==> src/rtl/simd_lane_accum_stream_pkg.sv <==
// Shared types for the SIMD lane accumulator stream: lane geometry, FSM states,
// and packed-lane slice arithmetic.
package simd_stream_pkg;

  localparam int LANES = 4;
  localparam int IN_W  = 11;
  localparam int ACC_W = 16;

  typedef enum logic [1:0] {
    IDLE  = 2'd0,
    ACCUM = 2'd1,
    EMIT  = 2'd2
  } state_e;

  function automatic int lane_off(input int k, input int w);
    return k * w;
  endfunction

endpackage

==> src/rtl/simd_lane_accum_stream_if.sv <==
// Control, upstream-pop and downstream-push signals of the lane accumulator,
// grouped so the block and its environment connect through one bundle.
interface simd_lane_accum_stream_if #(
  parameter int LANES = 4,
  parameter int IN_W  = 11,
  parameter int ACC_W = 16
);
  logic                     ap_start;
  logic                     ap_ready;
  logic                     ap_done;
  logic                     ap_idle;
  logic [LANES*IN_W-1:0]    in_data;
  logic                     in_empty_n;
  logic                     in_read;
  logic [LANES*ACC_W-1:0]   out_data;
  logic                     out_full_n;
  logic                     out_write;
  logic [LANES-1:0]         out_ovf;

  modport slave (
    input  ap_start, in_data, in_empty_n, out_full_n,
    output ap_ready, ap_done, ap_idle, in_read, out_data, out_write, out_ovf
  );

  modport master (
    output ap_start, in_data, in_empty_n, out_full_n,
    input  ap_ready, ap_done, ap_idle, in_read, out_data, out_write, out_ovf
  );
endinterface

==> src/rtl/simd_lane_accum_stream_acc.sv <==
// One lane accumulator with sticky carry-out flag. Build option
// SIMD_LANE_ACC_SATURATE_EN clamps at full scale instead of wrapping.
module simd_lane_acc #(
  parameter int IN_W  = 11,
  parameter int ACC_W = 16
) (
  input  logic             ap_clk,
  input  logic             ap_rst_n,
  input  logic             clr_i,
  input  logic             add_i,
  input  logic [IN_W-1:0]  din_i,
  output logic [ACC_W-1:0] acc_nxt_o,
  output logic             ovf_nxt_o
);

  logic [ACC_W-1:0] acc_q, acc_d;
  logic             ovf_q, ovf_d;
  logic [ACC_W:0]   sum;

  // MSB of the result is the carry out of the lane, independent of clamping
  function automatic logic [ACC_W:0] lane_add(input logic [ACC_W-1:0] a,
                                              input logic [IN_W-1:0]  b);
    logic [ACC_W:0] s;
    s = {1'b0, a} + (ACC_W+1)'(b);
`ifdef SIMD_LANE_ACC_SATURATE_EN
    if (s[ACC_W]) s[ACC_W-1:0] = '1;
`endif
    return s;
  endfunction

  always_comb begin
    sum       = lane_add(acc_q, din_i);
    acc_nxt_o = sum[ACC_W-1:0];
    ovf_nxt_o = ovf_q | sum[ACC_W];
    acc_d     = acc_q;
    ovf_d     = ovf_q;
    if (clr_i) begin
      acc_d = '0;
      ovf_d = 1'b0;
    end else if (add_i) begin
      acc_d = acc_nxt_o;
      ovf_d = ovf_nxt_o;
    end
  end

  always_ff @(posedge ap_clk) begin
    if (!ap_rst_n) begin
      acc_q <= '0;
      ovf_q <= 1'b0;
    end else begin
      acc_q <= acc_d;
      ovf_q <= ovf_d;
    end
  end

endmodule

==> src/rtl/simd_lane_accum_stream.sv <==
// Per-lane frame accumulator between the SIMD adder and the HLS output FIFO.
// Optional build macro: SIMD_LANE_ACC_SATURATE_EN (clamp instead of wrap).
module simd_lane_accum_stream #(
  parameter int LANES     = simd_stream_pkg::LANES,
  parameter int IN_W      = simd_stream_pkg::IN_W,
  parameter int ACC_W     = simd_stream_pkg::ACC_W,
  parameter int FRAME_LEN = 8
) (
  input logic                   ap_clk,
  input logic                   ap_rst_n,
  simd_lane_accum_stream_if.slave bus
);
  import simd_stream_pkg::*;

  localparam int CNT_W = (FRAME_LEN > 1) ? $clog2(FRAME_LEN) : 1;
  localparam logic [CNT_W-1:0] CNT_LAST = CNT_W'(FRAME_LEN - 1);

  state_e                 state_q, state_d;
  logic [CNT_W-1:0]       cnt_q, cnt_d;
  logic                   clr, add, capture;
  logic                   in_read, out_write, ap_ready;
  logic [ACC_W-1:0]       acc_nxt [LANES];
  logic [LANES-1:0]       ovf_nxt;
  logic [LANES*ACC_W-1:0] out_data_q, out_data_d;
  logic [LANES-1:0]       out_ovf_q, out_ovf_d;

  for (genvar k = 0; k < LANES; k++) begin : g_lane
    simd_lane_acc #(
      .IN_W  (IN_W),
      .ACC_W (ACC_W)
    ) u_lane (
      .ap_clk    (ap_clk),
      .ap_rst_n  (ap_rst_n),
      .clr_i     (clr),
      .add_i     (add),
      .din_i     (bus.in_data[lane_off(k, IN_W) +: IN_W]),
      .acc_nxt_o (acc_nxt[k]),
      .ovf_nxt_o (ovf_nxt[k])
    );
  end

  // Strobes are held low while reset is asserted, whatever the state register holds
  always_comb begin
    state_d   = state_q;
    cnt_d     = cnt_q;
    in_read   = 1'b0;
    out_write = 1'b0;
    ap_ready  = 1'b0;
    clr       = 1'b0;
    add       = 1'b0;
    capture   = 1'b0;
    if (ap_rst_n) begin
      case (state_q)
        IDLE: begin
          if (bus.ap_start) begin
            ap_ready = 1'b1;
            clr      = 1'b1;
            cnt_d    = '0;
            state_d  = ACCUM;
          end
        end
        ACCUM: begin
          in_read = bus.in_empty_n;
          if (bus.in_empty_n) begin
            add = 1'b1;
            if (cnt_q == CNT_LAST) begin
              capture = 1'b1;
              cnt_d   = '0;
              state_d = EMIT;
            end else begin
              cnt_d = cnt_q + CNT_W'(1);
            end
          end
        end
        EMIT: begin
          out_write = bus.out_full_n;
          if (bus.out_full_n) begin
            clr   = 1'b1;
            cnt_d = '0;
            if (bus.ap_start) begin
              ap_ready = 1'b1;
              state_d  = ACCUM;
            end else begin
              state_d = IDLE;
            end
          end
        end
        default: state_d = IDLE;
      endcase
    end
  end

  // Result word includes the final input of the frame, taken from the lane adders
  always_comb begin
    out_data_d = out_data_q;
    out_ovf_d  = out_ovf_q;
    if (capture) begin
      for (int k = 0; k < LANES; k++) begin
        out_data_d[lane_off(k, ACC_W) +: ACC_W] = acc_nxt[k];
      end
      out_ovf_d = ovf_nxt;
    end
  end

  always_ff @(posedge ap_clk) begin
    if (!ap_rst_n) begin
      state_q    <= IDLE;
      cnt_q      <= '0;
      out_data_q <= '0;
      out_ovf_q  <= '0;
    end else begin
      state_q    <= state_d;
      cnt_q      <= cnt_d;
      out_data_q <= out_data_d;
      out_ovf_q  <= out_ovf_d;
    end
  end

  assign bus.in_read   = in_read;
  assign bus.out_write = out_write;
  assign bus.ap_done   = out_write;
  assign bus.ap_ready  = ap_ready;
  assign bus.ap_idle   = (state_q == IDLE);
  assign bus.out_data  = out_data_q;
  assign bus.out_ovf   = out_ovf_q;

endmodule
==> src/flat_wrapper.sv <==
// flat-port wrapper written by rule: the top's interface ports become plain ports
module simd_lane_accum_stream_flat import simd_stream_pkg::*;
#(
  parameter int LANES     = simd_stream_pkg::LANES,
  parameter int IN_W      = simd_stream_pkg::IN_W,
  parameter int ACC_W     = simd_stream_pkg::ACC_W,
  parameter int FRAME_LEN = 8
)
  (ap_clk, ap_rst_n, bus_ap_start, bus_in_data, bus_in_empty_n, bus_out_full_n, bus_ap_ready, bus_ap_done, bus_ap_idle, bus_in_read, bus_out_data, bus_out_write, bus_out_ovf);
  simd_lane_accum_stream_if #(.LANES(LANES), .IN_W(IN_W), .ACC_W(ACC_W)) bus_i ();
  input logic ap_clk;
  input logic ap_rst_n;
  input wire logic [$bits(bus_i.ap_start)-1:0] bus_ap_start;
  input wire logic [$bits(bus_i.in_data)-1:0] bus_in_data;
  input wire logic [$bits(bus_i.in_empty_n)-1:0] bus_in_empty_n;
  input wire logic [$bits(bus_i.out_full_n)-1:0] bus_out_full_n;
  output wire logic [$bits(bus_i.ap_ready)-1:0] bus_ap_ready;
  output wire logic [$bits(bus_i.ap_done)-1:0] bus_ap_done;
  output wire logic [$bits(bus_i.ap_idle)-1:0] bus_ap_idle;
  output wire logic [$bits(bus_i.in_read)-1:0] bus_in_read;
  output wire logic [$bits(bus_i.out_data)-1:0] bus_out_data;
  output wire logic [$bits(bus_i.out_write)-1:0] bus_out_write;
  output wire logic [$bits(bus_i.out_ovf)-1:0] bus_out_ovf;
  assign bus_i.ap_start = bus_ap_start;
  assign bus_i.in_data = bus_in_data;
  assign bus_i.in_empty_n = bus_in_empty_n;
  assign bus_i.out_full_n = bus_out_full_n;
  assign bus_ap_ready = bus_i.ap_ready;
  assign bus_ap_done = bus_i.ap_done;
  assign bus_ap_idle = bus_i.ap_idle;
  assign bus_in_read = bus_i.in_read;
  assign bus_out_data = bus_i.out_data;
  assign bus_out_write = bus_i.out_write;
  assign bus_out_ovf = bus_i.out_ovf;
  simd_lane_accum_stream #(.LANES(LANES), .IN_W(IN_W), .ACC_W(ACC_W), .FRAME_LEN(FRAME_LEN)) u_core (.ap_clk(ap_clk), .ap_rst_n(ap_rst_n), .bus(bus_i));
endmodule
==> config.mk <==
export PLATFORM = ihp-sg13g2
export DESIGN_NAME = simd_lane_accum_stream_flat
export DESIGN_NICKNAME = d
export VERILOG_FILES = /design/src/rtl/simd_lane_accum_stream_pkg.sv /design/src/rtl/simd_lane_accum_stream_if.sv /design/src/rtl/simd_lane_accum_stream_acc.sv /design/src/rtl/simd_lane_accum_stream.sv /design/src/flat_wrapper.sv
export SDC_FILE = /design/constraint.sdc
export NUM_CORES = 1
export LEC_CHECK = 0
export ABC_AREA = 1
export BUFFER_PORTS_ARGS = -buffer_cell sg13g2_buf_2
export CORE_MARGIN = 35
export CORE_UTILIZATION = 50
export DETAILED_ROUTE_END_ITERATION = 8
export GPL_ROUTABILITY_DRIVEN = 0
export PLACE_DENSITY_LB_ADDON = 0.2
export SETUP_SLACK_MARGIN = 0.1
export SYNTH_ARGS = -nofsm -noshare
export SYNTH_HDL_FRONTEND = slang
export SYNTH_HIERARCHICAL = 1
export SYNTH_SLANG_ARGS = --single-unit
export TNS_END_PERCENT = 1
==> constraint.sdc <==
create_clock -name ap_clk -period 1.4 [get_ports ap_clk]
set_input_delay 0 -clock ap_clk [delete_from_list [all_inputs] [get_ports ap_clk]]
set_output_delay 0 -clock ap_clk [all_outputs]
set_load 0.02 [all_outputs]
==> results.json, run 1 <==
{
  "status": "finished with violations",
  "violations": "max-fanout violations, negative setup slack",
  "slew_headroom": 0.897,
  "grt_use_total": 0.0672,
  "busiest_layer": "Metal2",
  "path_class": "reg2reg",
  "rr_worst_depth": 20,
  "row_count": 45,
  "layout_common_cells": "148 x buf_2, 143 x nor2_1, 141 x tiehi, 133 x dfrbpq_1, 131 x buf_1",
  "ff2ff_setup_slack_ns": -0.16,
  "area_growth_pct": 31.3,
  "yosysWarnings": 8,
  "cts_tree": "done",
  "maxCapViolCount": 0,
  "end_kind": "flop",
  "ant_nets": 0,
  "die_area_um2": 59500,
  "power_mw": 11.3,
  "syn-cell-area_um2": 15100,
  "grt_overflow": 0,
  "ys_seq_area_frac": 0.456,
  "fmaxAchievable_mhz": 641,
  "required_ns": 1.64,
  "finalCoreUtilization": 0.672,
  "synth_top_area_share": 0.456,
  "grt_pass1_vias": 7667,
  "ys_top_cells_by_area": "dfrbpq_1 46%, nor2_1 7.3%, nand2_1 5.8%",
  "tap_cells": 0,
  "root_buffer": "buf_8",
  "clk-insertion-delay-late_ns": 0.37,
  "use_metal3": 0.109,
  "vias_per_cell": 4.96,
  "dp_hpwl_mm": 23.4,
  "final_max_slew_viol_count": 0,
  "worst-path-max-fanout": 6,
  "min_path_cells": 5,
  "core_um2": 29600,
  "tns_ns": -4.52,
  "fin_crit_sh": 1.11,
  "io_buffer_count": 121,
  "start_util": 0.512,
  "n_fill_cell": 1541,
  "cellLeakagePower_nw": 723,
  "tightest_slew_ns": 0.258,
  "hold_violations": 0,
  "finalWirelength_mm": 29.8,
  "layout_setup_ws_ns": -0.160,
  "fanout_violations": 1,
  "dieWidth_um": 244,
  "hold_path.class": "in2reg",
  "drc": 0,
  "peakVddDrop_mv": 12.0,
  "antenna_found_initial": 0,
  "wl_per_cell_um": 20.1,
  "drive_gt1_frac": 0.264,
  "metal4_usage": 0,
  "ys_types": 31,
  "vias": 7341,
  "dpl_cell_area_um2": 17700,
  "arrival_ns": 1.80,
  "drtPass1Iterations": 4,
  "path_clk_slew_ns": 0.03,
  "fin_nets": 1516,
  "synth_top_area_cell": "dfrbpq_1",
  "finalSetupViolations": 54,
  "final_common_cell": "buf_2",
  "powerDensity_nw_per_um2": 568,
  "rsz0062_at_grt": "yes",
  "clock_path_buffers": 3,
  "ioPinCount": 122,
  "metal2_usage": 0.166,
  "synthFlopType": "dfrbpq_1",
  "grt_pass1_wl_mm": 47.1,
  "cts-htree-levels": 5,
  "period_needed_ns": 1.56,
  "cts_made_buffers": 49,
  "ys_ff_latch": 141,
  "syn_avg_cell_area_um2": 14.8,
  "die_y_um": 244,
  "diodes": 0,
  "cts_sinks": 141,
  "skew_ns": 0.00483,
  "grt_max_degree": 17,
  "drt_iter0_markers": 304,
  "startpoint_type": "flop",
  "syn-instance-count": 1025,
  "final_area_um2": 19900
}
## per-layer routing
| layer | share of wire | wire length (µm) | vias up |
|---|---|---|---|
| Metal5 | 0.00013 | 4 | - |
| Metal4 | 0.013 | 376 | 2 |
| Metal3 | 0.45 | 13300 | 85 |
| Metal2 | 0.54 | 16100 | 3140 |
| Metal1 | - | - | 4114 |
## Yosys cell counts, types with 3 or more instances
master      n
buf_8      15
o21ai_1    67
a21oi_1    61
tiehi       5
nand2b_2    4
buf_16      3
nor2_1    153
nor3_2     21
xnor2_1    16
nor3_1     58
inv_1     109
a21o_1      4
xor2_1     48
or2_1       8
nand4_1     5
dfrbpq_1  141
buf_2       4
or2_2       4
nand2_1   120
nor2_2     40
buf_4       5
nand3_1    34
nor2b_1    12
nand2_2    53
and2_1      4
a21oi_2     8
nand2b_1    3
buf_1      17
## path summary, 6_finish.rpt
path,start,endpoint
setup / recovery,u_core/g_lane[3].u_lane/acc_q[0],u_core/bus.out_data[61]
hold / removal,bus_in_data[27],u_core/g_lane[2].u_lane/acc_q[5]
setup reg to reg,u_core/g_lane[3].u_lane/acc_q[0],u_core/bus.out_data[61]
hold reg to reg,u_core/bus.out_data[7],u_core/bus.out_data[7]
## registers in the layout, summed over array words and instances, names as in the netlist
name and count:
u_core/bus.out_data 64, u_core/state_q 2, u_core/cnt_q 3, u_core/bus.out_ovf 4, u_core/g_lane.u_lane/ovf_q 4, u_core/g_lane.u_lane/acc_q 64
## per-stage QoR
step | setup WS [ns] | hold slack, ns | std cells
after floorplan | -0.0225 | 0.0856 | 1161
after global placement | -0.0893 | 0.258 | 1395
after detailed placement | -0.157 | 0.261 | 1395
after CTS | -0.134 | 0.00225 | 1478
after global routing | -0.326 | 0.0132 | 1480
final | -0.160 | 0.0230 | 1480
## power breakdown
part,switching [mW],internal [mW]
Combinational,0.465,0.313
Clock,1.48,3.43
Sequential,0.0406,5.57
## critical path, cell delays in order, from the launching register on
cell and delay [ns]:
dfrbpq_2 0.19, nand2_2 0.06, o21ai_1 0.11, nand2_1 0.08
nand2_2 0.05, nand2_2 0.05, nand2_2 0.04, nand2_2 0.05
nand2_2 0.04, nand2_2 0.05, nand3_1 0.06, nand3_1 0.11
nand2_2 0.05, nand2_2 0.05, nand2_2 0.07, buf_1 0.09
nand2_2 0.05, xor2_1 0.11, inv_1 0.04, nor2_1 0.04
nor3_1 0.06
## logic make-up (layout without fill, tap and decap cells)
kind of cell	Yosys count	in the layout	synth area share
buf+inv	154	473	0.0881
other cells	5	141	0.00240
simple gates	521	521	0.304
compound gates	140	140	0.0878
flops	141	141	0.456
xor+xnor	64	64	0.0614
## layout make-up
cell class | count | area (µm²) | area share
Multi-Input combinational cell | 725 | 7070 | 0.356
Sequential cell | 141 | 6920 | 0.348
Timing Repair Buffer | 299 | 2650 | 0.133
Clock buffer | 51 | 1520 | 0.0764
Tie cell | 141 | 1020 | 0.0515
Inverter | 110 | 619 | 0.0311
Clock inverter | 13 | 70.8 | 0.00356
## repair_timing
action,4_1_cts,5_1_grt
endpoints found under the hold margin,22,1
setup buffers,5,1
pin swaps,39,35
hold buffers,14,1
gates resized for setup,29,38
endpoints found under the setup margin,87,115
Note: power is estimated with default switching activity, not from simulation.
==> inputs of run 2 (changes only) <==
==> constraint.sdc (replaced) <==
create_clock -name ap_clk -period 1.4 [get_ports ap_clk]
set_input_delay 0.14 -clock ap_clk [delete_from_list [all_inputs] [get_ports ap_clk]]
set_output_delay 0.14 -clock ap_clk [all_outputs]
set_load 0.02 [all_outputs]
==> run 2 against run 1 <==
Effect of this change:
- the flow still finishes with violations (max-fanout violations, negative setup slack)
- final cell count is 1.0% lower
- critical endpoint is now u_core/bus.out_data[31]
- design area is 1.0% lower
- clock skew is 0.0016 ns higher
- highest routed layer is now Metal4
- sequential power hardly changed
- largest cell class unchanged
- clock power hardly changed
- sequential share of layout area is 0.39 points higher
- global-route usage hardly changed
- non-clock buffer count is 14 lower
==> results.json, run 2 (synthesized netlist as in run 1, its figures left out) <==
{
  "dp_worst_setup_slack_ns": -0.188,
  "fmaxAchievable_mhz": 644,
  "io_buffer_count": 121,
  "cp_slowest_cell": "dfrbpq_2",
  "holdPathEnd": "u_core/state_q[1]",
  "crit_buf_inv": 1,
  "path_class": "reg2reg",
  "grt_use_total": 0.0671,
  "powerDensity_nw_per_um2": 574,
  "vias_per_cell": 5.01,
  "wl_metal2_mm": 16.2,
  "finalWirelength_mm": 30.2,
  "end_kind": "flop",
  "fin_nets": 1502,
  "hold_path.class": "in2reg",
  "final_max_slew_viol_count": 0,
  "grt_pass1_wl_mm": 46.5,
  "finalSetupViolations": 56,
  "row_count": 45,
  "arrival_ns": 1.79,
  "startpoint_type": "flop",
  "maxCapViolCount": 0,
  "period_needed_ns": 1.55,
  "clk-insertion-delay-late_ns": 0.37,
  "root_buffer": "buf_8",
  "dp_hpwl_mm": 24.1,
  "vias": 7338,
  "skew_ns": 0.00646,
  "cp_slowest_stage_delay_ns": 0.19,
  "min_path_cells": 3,
  "dieWidth_um": 244,
  "tightest_slew_ns": 0.316,
  "fin_crit_sh": 1.11,
  "combPwrFrac": 0.067,
  "p_seq_frac": 0.497,
  "grt_overflow": 0,
  "antenna_found_initial": 0,
  "rr_worst_depth": 20,
  "layout_common_cells": "145 x nor2_1, 142 x buf_2, 141 x tiehi, 131 x buf_1, 131 x dfrbpq_1",
  "worst-path-max-fanout": 6,
  "slew_headroom": 0.874,
  "die_area_um2": 59500,
  "peakVddDrop_mv": 10.1,
  "drt_iter0_markers": 289,
  "tap_cells": 0,
  "layout_setup_ws_ns": -0.153,
  "drtPass1Iterations": 4,
  "drc": 0,
  "path_clk_slew_ns": 0.03,
  "cts_made_buffers": 49,
  "rsz0062_at_grt": "yes",
  "drive_gt1_frac": 0.264,
  "area_growth_pct": 30.0,
  "cts_sinks": 141,
  "status": "finished with violations",
  "die_y_um": 244,
  "hold_violations": 0,
  "core_um2": 29600,
  "p_sw_mw": 2.00,
  "r2r-end": "u_core/bus.out_data[31]",
  "required_ns": 1.64,
  "violations": "max-fanout violations, negative setup slack",
  "cts-htree-levels": 5,
  "grt_max_degree": 17,
  "cellLeakagePower_nw": 736,
  "final_common_cell": "nor2_1",
  "fanout_violations": 1,
  "n_fill_cell": 1537,
  "intPower_mw": 9.28,
  "cts_tree": "done",
  "crit_top_cell": "nand2_2",
  "timing.rr.start": "u_core/g_lane[1].u_lane/acc_q[0]",
  "clock_path_buffers": 3,
  "crit_path_cell_trace": "nand2_2, o21ai_1, nand2_1, nand2_2, nand2_2, nand2_2, nand2_2, nand2_2, nand2_2, nand3_1, nand3_1, nand2_2, nand2_2, nand2_2, nand3_1, nand2_1, nand2_2, inv_2, nor2_2, nor3_2",
  "ioPinCount": 122,
  "netSwitchingFraction": 0.177,
  "pwr-share-clk": 0.435,
  "grt_pass1_vias": 7502,
  "power_mw": 11.3,
  "min_from": "bus_out_full_n",
  "ff2ff_setup_slack_ns": -0.15,
  "ant_nets": 0,
  "start_util": 0.512,
  "wl_metal4_um": 706,
  "diodes": 0,
  "critPathTopFamily": "simple AND/OR/NAND/NOR gates",
  "wl_per_cell_um": 20.6,
  "wl_metal3_mm": 13.3
}
[run 2: changes by cell type in the layout (fill, tap and decap cells not counted), moves of 3 or more]
cell           previous run  this run
dlygate4sd3_1            15         0
buf_8                    36        41
buf_2                   148       142
nor3_2                   33        29
nor3_1                   46        50
a21oi_2                  18        15
a21oi_1                  51        54
[run 2: area by class of cell]
type	count	area, µm²	share of cell area
Clock buffer	50	1510	0.0769
Clock inverter	13	70.8	0.00360
Timing Repair Buffer	285	2490	0.127
Multi-Input combinational cell	725	7020	0.357
Tie cell	141	1020	0.0520
Inverter	110	621	0.0316
Sequential cell	141	6930	0.352
[run 2: worst register-to-register path, stage by stage (launching register included)]
cell	delay (ns)
dfrbpq_2	0.19
nand2_2	0.05
o21ai_1	0.13
nand2_1	0.09
nand2_2	0.05
nand2_2	0.05
nand2_2	0.04
nand2_2	0.05
nand2_2	0.04
nand2_2	0.05
nand3_1	0.04
nand3_1	0.09
nand2_2	0.05
nand2_2	0.05
nand2_2	0.07
nand3_1	0.11
nand2_1	0.07
nand2_2	0.07
inv_2	0.04
nor2_2	0.03
nor3_2	0.07
[run 2: timing repair]
| action | in CTS | in global routing |
|---|---|---|
| setup endpoints to repair | 106 | 136 |
| gates resized for setup | 18 | 65 |
| pin swaps | 20 | 21 |
| endpoints found under the hold margin | 0 | 0 |
| hold buffers | 0 | 0 |
| setup buffers | 3 | 2 |
[run 2: through the flow]
stage | hold slack (ns) | cells | utilization | instance area, µm² | setup TNS (ns)
after floorplan | 0.226 | 1161 | - | 16100 | -0.296
after global placement | 0.295 | 1397 | 0.599 | 17700 | -2.86
after detailed placement | 0.297 | 1397 | 0.599 | 17700 | -5.29
after CTS | 0.0303 | 1463 | 0.656 | 19400 | -4.08
after global routing | 0.0352 | 1465 | 0.665 | 19700 | -14.81
final | 0.0541 | 1465 | 0.665 | 19700 | -4.54
[run 2: worst max path at each step]
stage,from,slack [ns],cells past startpoint,endpoint
after floorplan,u_core/g_lane[1].u_lane/acc_q[0],-0.02,20,u_core/bus.out_data[26]
after global placement,bus_in_data[11],-0.13,20,u_core/bus.out_data[31]
after detailed placement,bus_in_data[11],-0.19,20,u_core/bus.out_data[31]
after CTS,u_core/g_lane[1].u_lane/acc_q[0],-0.16,20,u_core/bus.out_data[31]
after global routing,u_core/g_lane[2].u_lane/acc_q[0],-0.33,20,u_core/bus.out_data[47]
final,u_core/g_lane[1].u_lane/acc_q[0],-0.15,20,u_core/bus.out_data[31]
[run 2: per-layer routing]
layer,part of all wire,track usage
Metal2,0.54,0.164
Metal3,0.44,0.108
Metal4,0.023,0.00219
Metal5,0,0
[run 2: power by group through the flow]
stage | sequential, mW | clock [mW] | combinational, mW
2_1_floorplan | 5.64 | 0 | 0.499
3_3_place_gp | 5.65 | 0 | 0.702
3_5_place_dp | 5.65 | 0 | 0.716
4_1_cts | 5.61 | 4.97 | 0.726
5_1_grt | 5.61 | 5.20 | 0.855
6_report | 5.61 | 4.91 | 0.760
==> inputs of run 3 (changes only) <==
--- a/config.mk
+++ b/config.mk
@@ -6,11 +6,12 @@
 export NUM_CORES = 1
 export LEC_CHECK = 0
 export ABC_AREA = 1
-export BUFFER_PORTS_ARGS = -buffer_cell sg13g2_buf_2
 export CORE_MARGIN = 35
 export CORE_UTILIZATION = 50
 export DETAILED_ROUTE_END_ITERATION = 8
+export DONT_BUFFER_PORTS = 1
 export GPL_ROUTABILITY_DRIVEN = 0
+export HOLD_SLACK_MARGIN = 0.12
 export PLACE_DENSITY_LB_ADDON = 0.2
 export SETUP_SLACK_MARGIN = 0.1
 export SYNTH_ARGS = -nofsm -noshare
==> run 3 against run 2 <==
Effect of this change:
- highest routed layer unchanged
- clock power about the same
- non-clock buffer count decreased by 78
- design area decreased by 2.3%
- critical endpoint is now u_core/bus.out_data[47]
- the run still ends with max-fanout violations, negative setup slack unresolved
- first-iteration DRC count is 0.35% higher
==> results.json, run 3 (synthesized netlist as in run 1, its figures left out) <==
{
  "crit_top_cell": "nand2_2",
  "vias_per_cell": 5.06,
  "drc": 0,
  "skew_ns": 0.00476,
  "finalWirelength_mm": 29.9,
  "arrival_ns": 1.77,
  "tns_ns": -4.18,
  "grt_pass1_wl_mm": 46.8,
  "metal4_usage": 0,
  "clk-insertion-delay-late_ns": 0.37,
  "peakVddDrop_mv": 38.6,
  "grt_max_degree": 17,
  "cp_slowest_cell": "dfrbpq_2",
  "wl_metal2_mm": 16.0,
  "grt_use_total": 0.0673,
  "start_util": 0.512,
  "rr_worst_depth": 20,
  "fanout_violations": 1,
  "violations": "max-fanout violations, negative setup slack",
  "n_fill_cell": 1512,
  "min_path_cells": 6,
  "hold_path.class": "in2reg",
  "fin_nets": 1424,
  "finalSetupViolations": 58,
  "cts_tree": "done",
  "slew_headroom": 0.853,
  "cts_sinks": 141,
  "row_count": 45,
  "maxCapViolCount": 0,
  "antenna_found_initial": 0,
  "r2r-end": "u_core/bus.out_data[47]",
  "use_metal3": 0.112,
  "cellLeakagePower_nw": 768,
  "cts-htree-levels": 5,
  "busiest_layer": "Metal2",
  "drtPass1Iterations": 4,
  "min_from": "bus_in_data[37]",
  "end_kind": "flop",
  "worst-path-max-fanout": 6,
  "die_area_um2": 59500,
  "core_um2": 29600,
  "tap_cells": 0,
  "wl_metal4_um": 466,
  "hold_violations": 0,
  "metal2_usage": 0.163,
  "layout_common_cells": "144 x buf_1, 144 x nor2_1, 141 x tiehi, 131 x dfrbpq_1, 117 x inv_1",
  "layout_setup_ws_ns": -0.138,
  "crit_path_cell_trace": "nand2_2, o21ai_1, nand2_1, nand2_2, nand2_2, nand2_2, nand2_2, nand2_2, nand2_2, nand3_1, nand3_1, nand2_2, nand2_2, nand2_2, nand3_1, nand2_1, nand2_2, inv_2, nor2_1, nor3_1",
  "startpoint_type": "flop",
  "finalCoreUtilization": 0.650,
  "io_buffer_count": 0,
  "fin_crit_sh": 1.10,
  "path_class": "reg2reg",
  "fmaxAchievable_mhz": 650,
  "holdPathEnd": "u_core/g_lane[3].u_lane/acc_q[5]",
  "ant_nets": 0,
  "status": "finished with violations",
  "dieWidth_um": 244,
  "clock_path_buffers": 3,
  "dp_cells": 1270,
  "ioPinCount": 122,
  "stdcell_count": 1386,
  "ff2ff_setup_slack_ns": -0.14,
  "diodes": 0,
  "rsz0062_at_grt": "yes",
  "area_growth_pct": 27.0,
  "cp_slowest_stage_delay_ns": 0.19,
  "drt_iter0_markers": 290,
  "root_buffer": "buf_8",
  "path_clk_slew_ns": 0.02,
  "die_y_um": 244,
  "final_max_slew_viol_count": 0,
  "required_ns": 1.63,
  "wl_metal3_mm": 13.4,
  "drive_gt1_frac": 0.185,
  "grt_pass1_vias": 7332,
  "tightest_slew_ns": 0.369,
  "wl_per_cell_um": 21.5,
  "cts_made_buffers": 49,
  "power_mw": 11.3,
  "powerDensity_nw_per_um2": 586,
  "timing.rr.start": "u_core/g_lane[2].u_lane/acc_q[0]",
  "dp_hpwl_mm": 23.1,
  "grt_overflow": 0,
  "vias": 7019,
  "period_needed_ns": 1.54
}
-- run 3: cell count changes in the layout (fill, tap and decap cells not counted), sizes merged --
cell         before  now
dlygate4sd2       0    2
buf             335  220
dlygate4sd3       0   34
-- run 3: area by class of cell --
class                      count  area [µm²]  share of cell area
clock buffer                  49        1500              0.0783
clock inverter                13        70.8             0.00368
inverter                     110         621              0.0323
multi-input combinational    725        7010               0.365
sequential                   141        6930               0.361
tie                          141        1020              0.0533
timing repair buffer         207        2050               0.107
-- run 3: how the worst max path moves through the flow --
| stage | startpoint | end | slack, ns | cells after the start |
|---|---|---|---|---|
| finish | u_core/g_lane[2].u_lane/acc_q[0] | u_core/bus.out_data[47] | -0.14 | 20 |
| global route | u_core/g_lane[2].u_lane/acc_q[0] | u_core/bus.out_data[47] | -0.29 | 20 |
| CTS | u_core/g_lane[2].u_lane/acc_q[0] | u_core/bus.out_data[47] | -0.11 | 20 |
| detailed placement | u_core/g_lane[2].u_lane/acc_q[0] | u_core/bus.out_data[46] | -0.14 | 20 |
| global placement | u_core/g_lane[1].u_lane/acc_q[1] | u_core/bus.out_data[31] | -0.09 | 19 |
| floorplan | u_core/g_lane[1].u_lane/acc_q[0] | u_core/bus.out_data[26] | -0.02 | 20 |
-- run 3: power by group --
part,internal [mW],total [mW],switching [mW]
registers,5.57,5.61,0.0408
clock network,3.41,4.88,1.47
logic,0.324,0.775,0.450
total,9.31,11.3,1.96
-- run 3: critical path: cells and delay by family (launching register included) --
kind,cells,cell delay [ns]
AO/OA/AOI/OAI,1,0.11
buffers and inverters,1,0.03
flip-flops,1,0.19
AND/OR/NAND/NOR,18,1.08
-- run 3: per-layer routing --
layer	part of all wire	vias to the layer above
Metal1	-	3927
Metal2	0.53	3027
Metal3	0.45	65
Metal4	0.016	0
Metal5	0	-
-- run 3: what timing repair did --
item,CTS,global route
hold buffers,36,0
pin swaps,33,39
setup buffers,10,8
gates cloned,0,0
endpoints found under the setup margin,90,137
endpoints found under the hold margin,62,0
gates resized for setup,18,42
-- run 3: through the flow --
stage                     setup WS [ns]  hold slack, ns  area (µm²)
after CTS                        -0.115           0.121       19000
after detailed placement         -0.137           0.240       16600
after global placement          -0.0856           0.234       16600
after global routing             -0.289           0.137       19200
final                            -0.138           0.148       19200
after floorplan                 -0.0225           0.226       16100
